==> src/rtl/hazard_ctrl.sv <==
// Pipeline sequencer for the 5-stage LEGv8 core.
// Detects load-use hazards between decode and execute and inserts exactly one
// bubble per load. Flushes the younger stages when a branch resolves taken in
// MEM, and freezes the whole pipe while data memory is not ready. A taken
// branch that arrives during a memory wait is remembered and applied on the
// cycle memory completes. Stall and flush events are counted in saturating
// performance counters.
module hazard_ctrl #(
    parameter int REG_W = 5,
    parameter int CNT_W = 32
) (
    input  logic             clk,
    input  logic             reset,
    input  logic [REG_W-1:0] rn_D,
    input  logic [REG_W-1:0] rm_D,
    input  logic             useRm_D,
    input  logic [REG_W-1:0] rd_E,
    input  logic             memRead_E,
    input  logic             branchTaken_M,
    input  logic             memReady,
    output logic             stall_F,
    output logic             stall_D,
    output logic             stall_E,
    output logic             stall_M,
    output logic             flush_D,
    output logic             flush_E,
    output logic             flush_M,
    output logic [1:0]       state_o,
    output logic [CNT_W-1:0] stallCount,
    output logic [CNT_W-1:0] flushCount
);

    typedef enum logic [1:0] {
        RUN     = 2'd0,
        LDUSE   = 2'd1,
        MEMWAIT = 2'd2,
        ILLEGAL = 2'd3
    } state_t;

    // Register index of XZR: reads of it never depend on a load.
    localparam logic [REG_W-1:0] XZR = '1;
    localparam logic [CNT_W-1:0] CNT_ONE = {{(CNT_W-1){1'b0}}, 1'b1};

    state_t     state_reg;
    state_t     state_next;
    logic       pend_branch_reg;
    logic       pend_branch_next;
    logic       load_use;
    logic       branch_any;
    logic [1:0] cnt_inc;                // [0] stall cycle, [1] branch flush
    logic [CNT_W-1:0] cnt_reg [2];

    // Hazard detect: load in EX writing a register that decode reads.
    always_comb begin
        load_use = memRead_E && (rd_E != XZR) &&
                   ((rd_E == rn_D) || (useRm_D && (rd_E == rm_D)));
        branch_any = branchTaken_M | pend_branch_reg;
    end

    // Mealy control: outputs and next state from current state and inputs.
    always_comb begin
        stall_F          = 1'b0;
        stall_D          = 1'b0;
        stall_E          = 1'b0;
        stall_M          = 1'b0;
        flush_D          = 1'b0;
        flush_E          = 1'b0;
        flush_M          = 1'b0;
        state_next       = RUN;
        pend_branch_next = pend_branch_reg;
        cnt_inc          = 2'b00;
        if (reset) begin
            flush_D          = 1'b1;
            flush_E          = 1'b1;
            flush_M          = 1'b1;
            pend_branch_next = 1'b0;
        end else begin
            case (state_reg)
                RUN, LDUSE, MEMWAIT: begin
                    if (!memReady) begin
                        // Memory wait dominates everything: freeze all stages.
                        stall_F    = 1'b1;
                        stall_D    = 1'b1;
                        stall_E    = 1'b1;
                        stall_M    = 1'b1;
                        cnt_inc[0] = 1'b1;
                        state_next = MEMWAIT;
                        pend_branch_next = (state_reg == MEMWAIT) ?
                                           (pend_branch_reg | branchTaken_M) :
                                           branchTaken_M;
                    end else if (branch_any) begin
                        // Decode instruction is squashed, so any load-use is moot.
                        flush_D          = 1'b1;
                        flush_E          = 1'b1;
                        flush_M          = 1'b1;
                        cnt_inc[1]       = 1'b1;
                        pend_branch_next = 1'b0;
                        state_next       = RUN;
                    end else if (load_use && (state_reg != LDUSE)) begin
                        // One bubble: hold PC and IF/ID, clear ID/EX.
                        stall_F    = 1'b1;
                        stall_D    = 1'b1;
                        flush_E    = 1'b1;
                        cnt_inc[0] = 1'b1;
                        state_next = LDUSE;
                    end else begin
                        state_next = RUN;
                    end
                end
                default: begin
                    state_next = RUN;
                end
            endcase
        end
    end

    // State and pending-branch registers.
    always_ff @(posedge clk) begin
        if (reset) begin
            state_reg       <= RUN;
            pend_branch_reg <= 1'b0;
        end else begin
            state_reg       <= state_next;
            pend_branch_reg <= pend_branch_next;
        end
    end

    // Saturating performance counters: hold at all-ones, never wrap.
    generate
        for (genvar gi = 0; gi < 2; gi++) begin : g_cnt
            always_ff @(posedge clk) begin
                if (reset) begin
                    cnt_reg[gi] <= '0;
                end else if (cnt_inc[gi] && (cnt_reg[gi] != '1)) begin
                    cnt_reg[gi] <= cnt_reg[gi] + CNT_ONE;
                end
            end
        end
    endgenerate

    assign state_o    = state_reg;
    assign stallCount = cnt_reg[0];
    assign flushCount = cnt_reg[1];

endmodule

==> config.mk <==
export PLATFORM = asap7
export DESIGN_NAME = hazard_ctrl
export DESIGN_NICKNAME = d
export VERILOG_FILES = /design/src/rtl/hazard_ctrl.sv
export SDC_FILE = /design/constraint.sdc
export NUM_CORES = 1
export LEC_CHECK = 0
export BUFFER_PORTS_ARGS = -buffer_cell BUFx2_ASAP7_75t_R
export CAP_MARGIN = 10
export CELL_PAD_IN_SITES_DETAIL_PLACEMENT = 1
export CELL_PAD_IN_SITES_GLOBAL_PLACEMENT = 2
export CORE_UTILIZATION = 35
export CORNER = TC
export CTS_CLUSTER_DIAMETER = 50
export DETAILED_ROUTE_END_ITERATION = 8
export PLACE_DENSITY_LB_ADDON = 0.1
export SYNTH_ARGS = -nofsm -noshare
export SYNTH_HDL_FRONTEND = slang
export SYNTH_SLANG_ARGS = --single-unit
export TNS_END_PERCENT = 5
==> constraint.sdc <==
# times in ps, capacitances in fF
create_clock -name clk -period 470 [get_ports clk]
set_input_delay 94 -clock clk [delete_from_list [all_inputs] [get_ports clk]]
set_output_delay 94 -clock clk [all_outputs]
set_load 3 [all_outputs]
==> qor.txt, run 1 <==
Final clock skew: 4.490 ps
Router iterations before antenna repair: 4
Reg2reg start: cnt_reg[1][2]
Unrepaired setup endpoints after global routing: false
Reg-to-Reg End: cnt_reg[1][15]
Number of resized instances in the post-cts repair step: 0
Total die area: 217.2 µm²
Largest family of logic cells by synthesized area: simple AND/OR/NAND/NOR gates
Synthesized-area fraction occupied by ao, oa, aoi and oai cells: 25.56%
Average wire per standard cell: 2.012 µm
Chip height: 14.74 µm
Maximum number of pins on one net before global-route repair: 39
Remaining antenna violation count: 0
Critical-path top delay cell: OA21x2_ASAP7_75t_R
Cell leakage power: 60.72 nW
FMAX: 2498 MHz
DRC marker count from the first detailed-route iteration: 87
Largest register FFs: 64
Global-route track usage on M3: 14.12%
RePlAce Congestion: 0.5349
Simple-gate share of the synthesized area: 26.69%
Buffers plus inverters on the worst setup path: 0
Nets@finish: 572
Path type of the worst min-delay path: input port to register
Setup-failing EPs final: 0
Fill count: 1,059
Period Utilization, post-route: 85.17%
Overall global routing resource usage: 7.504%
Setup total negative slack: 0 ps
First-pass GRT wire length: 2085 µm
Cell family with the largest share of critical-path delay: simple AND/OR/NAND/NOR gates
Summed area of non-filler cells in the final layout: 66.37 µm²
Synthesized cell area: 56.80 µm²
Post CTS Setup Buffer Count: 0
Dominant synthesized flop cell: DFFHQNx1_ASAP7_75t_R
M2 Use GR: 16.89%
Total number of yosys warnings: 1
Synth-to-Final Area Change: 16.84%
Sequential share of the synthesized area: 34.39%
Critical path class: register to register
Measured slew at the worst slew-check pin: 130.2 ps
Cell Pwr Density: 5296 nW/µm²
Count of H-tree levels built during CTS: 3
Clock Path Buffers: 2
Number of placement rows: 46
Number of buffers inserted by hold repair at cts: 0
Standard cell core area: 157.6 µm²
Result of the run: finished, final reports clean
Number of DRC violations after detailed routing: 0
Fraction of layout cells with a size suffix above 1: 32.55%
Diode insertion count for antenna repair: 0
Global route overflow: 0
Reg2reg setup slack: 70 ps
Final Core Density: 42.11%
Global-route track usage on M4: 3.076%
Post-synthesis instance total: 467
Final critical path time including I/O delays and setup: 400.3 ps
Count of max-cap constraint violations: 0
Yosys top cell by area: DFFHQNx1_ASAP7_75t_R
Slew margin rel.: 59.31%
Critical path startpoint: cnt_reg[1][2]
Vias in the first global route: 4,417
Series of cell instances along the critical path: OR4x1 > OR2x2 > OR3x2 > OA21x2 > OA211x2 > OR3x1
Share of Yosys cell area claimed by the top area cell type: 34.39%
Unique masters post-synth: 35
Final Hold Fails: 0
Sink Count: 67
Crit path arrival time: 461 ps
Crit path to: cnt_reg[1][15]
CTS clk-pin slew, worst paths: 22 ps
Largest voltage drop on the vdd net: 0.001237 V
Post-Synthesis Net Count: 488
Number of max-slew violations in the final report: 0
Kind of end point of the critical path: register
# port buffers: 93
Horiz. Die Dim: 14.74 µm
Starting Density: 36.04%
Via/cell ratio: 6.843
Cell depth of the worst flop-to-flop path: 6
Largest incremental delay on the critical path: 69 ps
Ys async rst share: 0%
Insertion delay of the later-clocked pin in the worst-skew pair: 64 ps
Routing layer with the top usage in global route: M2
Max Fanout on Critical Path: 38
Number of register bits inferred by synthesis: 67
Xor/xnor cell area share of the yosys netlist: 3.696%
Required time reported for the critical path endpoint: 531 ps
Adder and majority gate portion of the synthesized area: 0%
Via count of the routed design: 4,434
Depth of the critical timing path with buffers and inverters included: 6
Number of top-level pins: 94
Cell chosen for the clock root: BUFx4_ASAP7_75t_R
Routed wire length: 1304 µm
Detail Placement HPWL: 970.5 µm
Dpl cell area: 64.56 µm²
Most area-consuming cells after synthesis: DFFHQNx1_ASAP7_75t_R (34%), AO21x1_ASAP7_75t_R (6.8%), INVx1_ASAP7_75t_R (5.8%)
Mean area per synthesized cell: 0.1216 µm²
Number of buffers inserted during clock tree synthesis: 9
Clock tree from TritonCTS: done
Launching element type of the critical path: register
==> logic make-up after synthesis <==
group / count (synthesis)
and+or+nand+nor: 161
AOI/OAI and AO/OA: 126
buffers and inverters: 100
DFF: 67
xor gates and xnor gates: 13
==> final cells by class <==
type	count	area, µm²	area share (%)
clock inverters	2	0.1750	0.2636
multi-input cells	300	31.78	47.89
inverters	75	3.281	4.943
repair buffers	98	7.275	10.96
well taps	92	2.683	4.042
clock buffers	14	1.633	2.460
flip-flops and latches	67	19.54	29.44
==> cells in the mapped netlist (2+ instances only) <==
library cell and number:
AOI211x1_ASAP7_75t_R 3, BUFx3_ASAP7_75t_R 6, AOI21x1_ASAP7_75t_R 5, NAND2x1_ASAP7_75t_R 8
NOR2x1_ASAP7_75t_R 25, OA211x2_ASAP7_75t_R 4, AO32x1_ASAP7_75t_R 10, AND4x1_ASAP7_75t_R 10
AO221x1_ASAP7_75t_R 14, INVx1_ASAP7_75t_R 75, DFFHQNx1_ASAP7_75t_R 67, NOR3x1_ASAP7_75t_R 4
AND3x1_ASAP7_75t_R 28, BUFx6f_ASAP7_75t_R 4, OA21x2_ASAP7_75t_R 18, AO211x2_ASAP7_75t_R 2
XNOR2x2_ASAP7_75t_R 12, BUFx2_ASAP7_75t_R 15, OR4x1_ASAP7_75t_R 17, OAI21x1_ASAP7_75t_R 19
OR5x1_ASAP7_75t_R 6, AND2x2_ASAP7_75t_R 12, OR3x1_ASAP7_75t_R 33, AO21x1_ASAP7_75t_R 44
OA31x2_ASAP7_75t_R 3, AND5x1_ASAP7_75t_R 4, OR2x2_ASAP7_75t_R 11
==> placed cells by master, fill, tap and decap left out, drive strengths merged <==
| cell | instances |
|---|---|
| BUF | 112 |
| INV | 77 |
| DFFHQN | 67 |
| AO21 | 44 |
| OR3 | 34 |
| AND3 | 28 |
| NOR2 | 25 |
| OAI21 | 19 |
| OA21 | 18 |
| OR4 | 18 |
| AO221 | 14 |
| XNOR2 | 13 |
| AND2 | 12 |
| OR2 | 11 |
| AND4 | 10 |
| AO32 | 10 |
| NAND2 | 9 |
| OR5 | 6 |
| AOI21 | 5 |
| AND5 | 4 |
| NOR3 | 4 |
| OA211 | 4 |
| AOI211 | 3 |
| OA31 | 3 |
| AO211 | 2 |
| AO22 | 2 |
| AO31 | 1 |
| AOI221 | 1 |
==> how the worst min path moves through the flow <==
stage | cells past startpoint | endpoint | startpoint
2_1_floorplan | 1 | cnt_reg[0][31] | cnt_reg[0][31]
3_3_place_gp | 1 | cnt_reg[0][31] | cnt_reg[0][31]
3_5_place_dp | 1 | cnt_reg[0][31] | cnt_reg[0][31]
4_1_cts | 2 | state_o[0] | memReady
5_1_grt | 2 | state_o[0] | memReady
6_report | 2 | state_o[0] | memReady
==> per-stage QoR <==
stage	setup WS (ps)	hold slack [ps]	total power, mW	cells
2_1_floorplan	119.4	52.60	0.2197	467
3_3_place_gp	74.53	55.59	0.2302	632
3_5_place_dp	71.30	56.17	0.2305	632
4_1_cts	68.97	45.51	0.3549	648
5_1_grt	56.99	45.21	0.3615	648
6_report	69.71	48.39	0.3515	648
==> power breakdown <==
group	total [mW]	internal [mW]	switching, mW
combinational	0.0440	0.0203	0.0236
clock	0.129	0.0640	0.0647
sequential	0.179	0.173	0.00550
==> per-layer routing <==
metal  wire length (µm)  share of wire [%]
M7                    0                  0
M2                  561                 43
M5                   44                3.4
M4                  108                8.3
M3                  590                 45
M6                    0                  0
Power figures use the tool's default switching activity.
==> run 2: changes to the inputs <==
--- a/config.mk
+++ b/config.mk
@@ -5,11 +5,12 @@
 export SDC_FILE = /design/constraint.sdc
 export NUM_CORES = 1
 export LEC_CHECK = 0
+export ABC_AREA = 1
 export BUFFER_PORTS_ARGS = -buffer_cell BUFx2_ASAP7_75t_R
 export CAP_MARGIN = 10
 export CELL_PAD_IN_SITES_DETAIL_PLACEMENT = 1
 export CELL_PAD_IN_SITES_GLOBAL_PLACEMENT = 2
-export CORE_UTILIZATION = 35
+export CORE_UTILIZATION = 36
 export CORNER = TC
 export CTS_CLUSTER_DIAMETER = 50
 export DETAILED_ROUTE_END_ITERATION = 8
==> run 2 against run 1 <==
  * Area after synthesis grew 20%
  * Flip-flop and latch count is the same
  * Wire length grew 1.7%
  * Combinational power shrank 13%
  * Sequential share of layout area shrank 4.4 points
  * Largest cell class unchanged
==> qor.txt, run 2 <==
Synth-to-Final Area Change: 14.65%
Insertion delay of the later-clocked pin in the worst-skew pair: 63 ps
Standard cell core area: 185.2 µm²
Total Power Consumption: 0.3394 mW
Buffers plus inverters on the worst setup path: 1
Final critical path time including I/O delays and setup: 391.1 ps
Number of placement rows: 50
Series of cell instances along the critical path: NOR2x2 > NAND2x1 > NOR2x2 > NAND3x1 > NOR2x1 > NAND3x1 > AOI21x1 > INVx2 > OAI21x1
Clock Path Buffers: 2
Number of buffers inserted during clock tree synthesis: 9
Result of the run: finished, final reports clean
Cell with the most instances after synthesis: NAND2x1_ASAP7_75t_R
Post-synthesis instance total: 551
Nets@finish: 664
Largest voltage drop on the vdd net: 0.001263 V
Required time reported for the critical path endpoint: 525 ps
Critical-path top delay cell: INVx2_ASAP7_75t_R
Ys async rst share: 0%
Largest family of logic cells by synthesized area: simple AND/OR/NAND/NOR gates
Adder and majority gate portion of the synthesized area: 0%
Total die area: 248.1 µm²
Mean area per synthesized cell: 0.1236 µm²
Largest incremental delay on the critical path: 79 ps
Final clock skew: 4.667 ps
Synthesized-area fraction occupied by ao, oa, aoi and oai cells: 15.78%
Depth of the critical timing path with buffers and inverters included: 9
Final Core Density: 42.16%
Number of DRC violations after detailed routing: 0
Number of resized instances in the post-cts repair step: 0
RePlAce Congestion: 0.5393
Unrepaired setup endpoints after global routing: false
Cell family with the largest share of critical-path delay: simple AND/OR/NAND/NOR gates
Remaining antenna violation count: 0
Launching element type of the critical path: register
Via count of the routed design: 4,501
# port buffers: 93
Via/cell ratio: 6.017
Overall global routing resource usage: 6.828%
Dpl cell area: 76.24 µm²
Cell depth of the worst flop-to-flop path: 9
Most area-consuming cells after synthesis: DFFHQNx1_ASAP7_75t_R (29%), OAI21x1_ASAP7_75t_R (11%), NAND2x1_ASAP7_75t_R (11%)
Setup total negative slack: 0 ps
DRC marker count from the first detailed-route iteration: 59
Number of register bits inferred by synthesis: 67
Setup-failing EPs final: 0
Critical path startpoint: cnt_reg[0][0]
Maximum number of pins on one net before global-route repair: 32
Unique masters post-synth: 26
Synthesized cell area: 68.09 µm²
Cell Pwr Density: 4348 nW/µm²
Horiz. Die Dim: 15.75 µm
Routed wire length: 1326 µm
CTS clk-pin slew, worst paths: 21 ps
Clock tree from TritonCTS: done
Top library cells by usage in the layout, fill and taps aside: BUFx2_ASAP7_75t_R (97), NAND2x1_ASAP7_75t_R (87), INVx1_ASAP7_75t_R (82)
Most frequent standard cell in the layout excluding fill and tap cells: BUFx2_ASAP7_75t_R
Largest register FFs: 64
Sequential share of the synthesized area: 28.69%
Summed area of non-filler cells in the final layout: 78.06 µm²
Kind of end point of the critical path: register
Number of max-slew violations in the final report: 0
Cell leakage power: 71.70 nW
Average wire per standard cell: 1.773 µm
Diode insertion count for antenna repair: 0
Cell chosen for the clock root: BUFx4_ASAP7_75t_R
Slew margin rel.: 46.78%
Vias in the first global route: 4,670
Post-synth top cells: NAND2x1_ASAP7_75t_R (87), INVx1_ASAP7_75t_R (82), DFFHQNx1_ASAP7_75t_R (67), OAI21x1_ASAP7_75t_R (67), NOR2x1_ASAP7_75t_R (61)
Number of buffers inserted by hold repair at cts: 0
Count of H-tree levels built during CTS: 3
Period Utilization, post-route: 83.20%
Total number of yosys warnings: 1
Number of top-level pins: 94
Simple-gate share of the synthesized area: 33.55%
FMAX: 2557 MHz
Xor/xnor cell area share of the yosys netlist: 13.19%
Yosys top cell by area: DFFHQNx1_ASAP7_75t_R
Measured slew at the worst slew-check pin: 170.3 ps
Dominant synthesized flop cell: DFFHQNx1_ASAP7_75t_R
Max Fanout on Critical Path: 31
Critical path class: register to register
Sink Count: 67
Reg2reg start: cnt_reg[0][0]
Detail Placement HPWL: 1064 µm
Count of max-cap constraint violations: 0
Share of Yosys cell area claimed by the top area cell type: 28.69%
Fraction of layout cells with a size suffix above 1: 32.10%
Chip height: 15.75 µm
Final Hold Fails: 0
First-pass GRT wire length: 2187 µm
Final worst hold slack: 48.45 ps
Post-Synthesis Net Count: 572
Post CTS Setup Buffer Count: 0
Crit path arrival time: 446 ps
Global route overflow: 0
Reg-to-Reg End: cnt_reg[0][17]
Path type of the worst min-delay path: input port to register
Reg2reg setup slack: 79 ps
Starting Density: 36.77%
Router iterations before antenna repair: 2
Crit path to: cnt_reg[0][17]
run 2: power by group:
| part | total (mW) | switching (mW) | internal, mW |
|---|---|---|---|
| clock network | 0.129 | 0.0600 | 0.0692 |
| registers | 0.172 | 0.00247 | 0.170 |
| logic | 0.0381 | 0.0232 | 0.0148 |
run 2: how the worst min path moves through the flow:
stage | cells after the start | end | slack [ps] | startpoint
floorplan | 1 | cnt_reg[1][27] | 50 | cnt_reg[1][27]
global route | 2 | state_o[0] | 44 | memReady
finish | 2 | state_o[0] | 48 | memReady
detailed placement | 1 | cnt_reg[1][27] | 52 | cnt_reg[1][27]
CTS | 2 | state_o[0] | 46 | memReady
global placement | 1 | cnt_reg[1][27] | 51 | cnt_reg[1][27]
run 2: final cells by class:
class,instances,area [µm²]
fill,1228,107.1
multi-input combinational,379,42.57
sequential,67,19.54
timing repair buffer,98,7.275
inverter,88,3.937
tap,100,2.916
clock buffer,16,1.823
run 2: kinds of logic after synthesis:
logic type / count (synthesis)
AOI/OAI and AO/OA: 94
xor gates and xnor gates: 56
buffers and inverters: 105
DFF: 67
and+or+nand+nor: 229
run 2: worst register-to-register path, delay by kind of cell, from the launching register on:
family | cells | stage delay [ps]
flip-flops | 1 | 78
AND/OR/NAND/NOR | 6 | 179
buffers and inverters | 1 | 79
AO/OA/AOI/OAI | 2 | 48
run 2: per-stage QoR:
step	worst slack (ps)	std cells
CTS	73.29	748
finish	78.94	748
global placement	84.58	732
floorplan	137.0	551
detailed placement	78.65	732
global route	55.13	748
run 2: metal layers:
| metal | up-vias | track usage [%] | wire, µm |
|---|---|---|---|
| M1 | 1890 | - | - |
| M2 | 2410 | 14.86 | 556 |
| M3 | 133 | 13.79 | 640 |
| M4 | 68 | 1.980 | 63 |
| M5 | 0 | 2.556 | 65 |
| M6 | 0 | 0 | 0 |
| M7 | - | 0 | 0 |
==> run 3: changes to the inputs <==
==> constraint.sdc (replaced) <==
# times in ps, capacitances in fF
create_clock -name clk -period 360 [get_ports clk]
set_input_delay 72 -clock clk [delete_from_list [all_inputs] [get_ports clk]]
set_output_delay 72 -clock clk [all_outputs]
set_load 3 [all_outputs]
==> run 3 against run 2 <==
  * Cell count increased by 2.0%
  * Flip-flop and latch count stayed put
  * Sequential power up 30%
  * Hold slack worse by 23 ps
  * Count of clock-buffer cells in the layout fell by 2
  * Critical path type is now register to output pin
  * Register-to-register slack worse by 53 ps
  * Critical path depth fell by 3
  * Global-route usage increased by 0.097 points
  * Largest cell class unchanged
  * Clock power grew 45%
  * Non-clock buffer count rose by 15
==> qor.txt, run 3 (synthesis results as in run 2) <==
Critical-path top delay cell: DFFHQNx1_ASAP7_75t_R
Reg2reg setup slack: 26 ps
Result of the run: finished, final reports clean
Most frequent standard cell in the layout excluding fill and tap cells: BUFx2_ASAP7_75t_R
Kind of end point of the critical path: output pin
Horiz. Die Dim: 15.75 µm
Final Hold Fails: 0
Cell chosen for the clock root: BUFx4_ASAP7_75t_R
Starting Density: 36.77%
Maximum number of pins on one net before global-route repair: 29
Unrepaired setup endpoints after global routing: false
Number of top-level pins: 94
Clock Path Buffers: 2
Crit path arrival time: 268 ps
Max Fanout on Critical Path: 3
Slew margin rel.: 73.52%
Router iterations before antenna repair: 4
Series of cell instances along the critical path: NOR2x1 > INVx1 > AND3x1 > INVx1 > OAI21x1 > BUFx2
Final critical path time including I/O delays and setup: 340.1 ps
Vias in the first global route: 4,800
DRC marker count from the first detailed-route iteration: 44
CTS clk-pin slew, worst paths: 22 ps
RePlAce Congestion: 0.5365
Chip height: 15.75 µm
Synth-to-Final Area Change: 17.17%
Post CTS Setup Buffer Count: 0
Cell Pwr Density: 5827 nW/µm²
Via count of the routed design: 4,570
Count of H-tree levels built during CTS: 3
Largest incremental delay on the critical path: 64 ps
Detail Placement HPWL: 1098 µm
Largest register FFs: 64
Remaining antenna violation count: 0
Critical path startpoint: state_o[0]
Total Power Consumption: 0.4649 mW
Cell type with the highest occurrence count on the critical path: INVx1_ASAP7_75t_R
Routed wire length: 1347 µm
Number of buffers inserted during clock tree synthesis: 9
Launching element type of the critical path: register
Count of max-cap constraint violations: 0
Crit path to: stall_D
Number of cells traversed by the worst hold path: 2
Final clock skew: 3.983 ps
Path type of the worst min-delay path: input port to register
Dpl cell area: 77.73 µm²
Number of buffers inserted by hold repair at cts: 0
Average wire per standard cell: 1.765 µm
Global route overflow: 0
Number of resized instances in the post-cts repair step: 0
Insertion delay of the later-clocked pin in the worst-skew pair: 63 ps
Standard cell core area: 185.2 µm²
Setup-failing EPs final: 0
FMAX: 2940 MHz
Total die area: 248.1 µm²
Fraction of layout cells with a size suffix above 1: 33.63%
Reg2reg start: cnt_reg[1][1]
Overall global routing resource usage: 6.925%
Number of max-slew violations in the final report: 0
Setup total negative slack: 0 ps
Nets@finish: 679
Final worst hold slack: 25.89 ps
Measured slew at the worst slew-check pin: 84.74 ps
Cell leakage power: 75.02 nW
Largest voltage drop on the vdd net: 0.002468 V
Reg-to-Reg End: cnt_reg[1][6]
# port buffers: 93
First-pass GRT wire length: 2223 µm
Required time reported for the critical path endpoint: 288 ps
Cell depth of the worst flop-to-flop path: 10
Number of DRC violations after detailed routing: 0
Critical path class: register to output pin
Diode insertion count for antenna repair: 0
Summed area of non-filler cells in the final layout: 79.78 µm²
Top library cells by usage in the layout, fill and taps aside: BUFx2_ASAP7_75t_R (95), NAND2x1_ASAP7_75t_R (87), INVx1_ASAP7_75t_R (82)
Sink Count: 67
Number of placement rows: 50
Period Utilization, post-route: 94.47%
Clock tree from TritonCTS: done
Via/cell ratio: 5.990
## run 3: cell types whose count changed in the layout (fill, tap and decap cells not counted), sizes merged
cell / delta
INV: +2
BUF: +13
## run 3: cell type report
cell class	instances	area [µm²]
well taps	100	2.916
flip-flops and latches	67	19.54
fillers	1258	105.4
repair buffers	113	8.763
clock inverters	2	0.1458
multi-input cells	379	42.57
inverters	88	3.937
clock buffers	14	1.910
## run 3: metal layers
layer	vias up	wire, µm	share of wire (%)	track usage (%)
M4	67	71	5.3	2.124
M6	0	0	0	0
M2	2448	548	41	14.38
M5	0	66	4.9	2.722
M7	-	0	0	0
M1	1920	-	-	-
M3	135	661	49	14.39
## run 3: report_power, final
group	total (mW)	switching (mW)	internal, mW
clock network	0.187	0.0839	0.103
registers	0.223	0.00201	0.221
logic	0.0544	0.0321	0.0222
## run 3: metrics by stage
stage,std cells,util (%),setup slack (ps)
4_1_cts,763,43.09,15.98
3_5_place_dp,747,41.98,23.57
3_3_place_gp,747,41.98,24.15
5_1_grt,763,43.09,6.223
6_report,763,43.09,19.90
2_1_floorplan,551,-,27.01
## run 3: critical path, delay by kind of cell, from the launching register on
family,cells,cell delay [ps]
AND/OR/NAND/NOR,2,59
buffers and inverters,3,62
AO/OA/AOI/OAI,1,19
flip-flops,1,64
## run 3: worst min path at each step
stage                     end           start  slack, ps
2_1_floorplan  cnt_reg[1][27]  cnt_reg[1][27]         50
4_1_cts            state_o[0]        memReady         23
3_3_place_gp   cnt_reg[1][13]  cnt_reg[1][13]         51
5_1_grt            state_o[0]        memReady         21
6_report           state_o[0]        memReady         26
3_5_place_dp   cnt_reg[1][27]  cnt_reg[1][27]         52
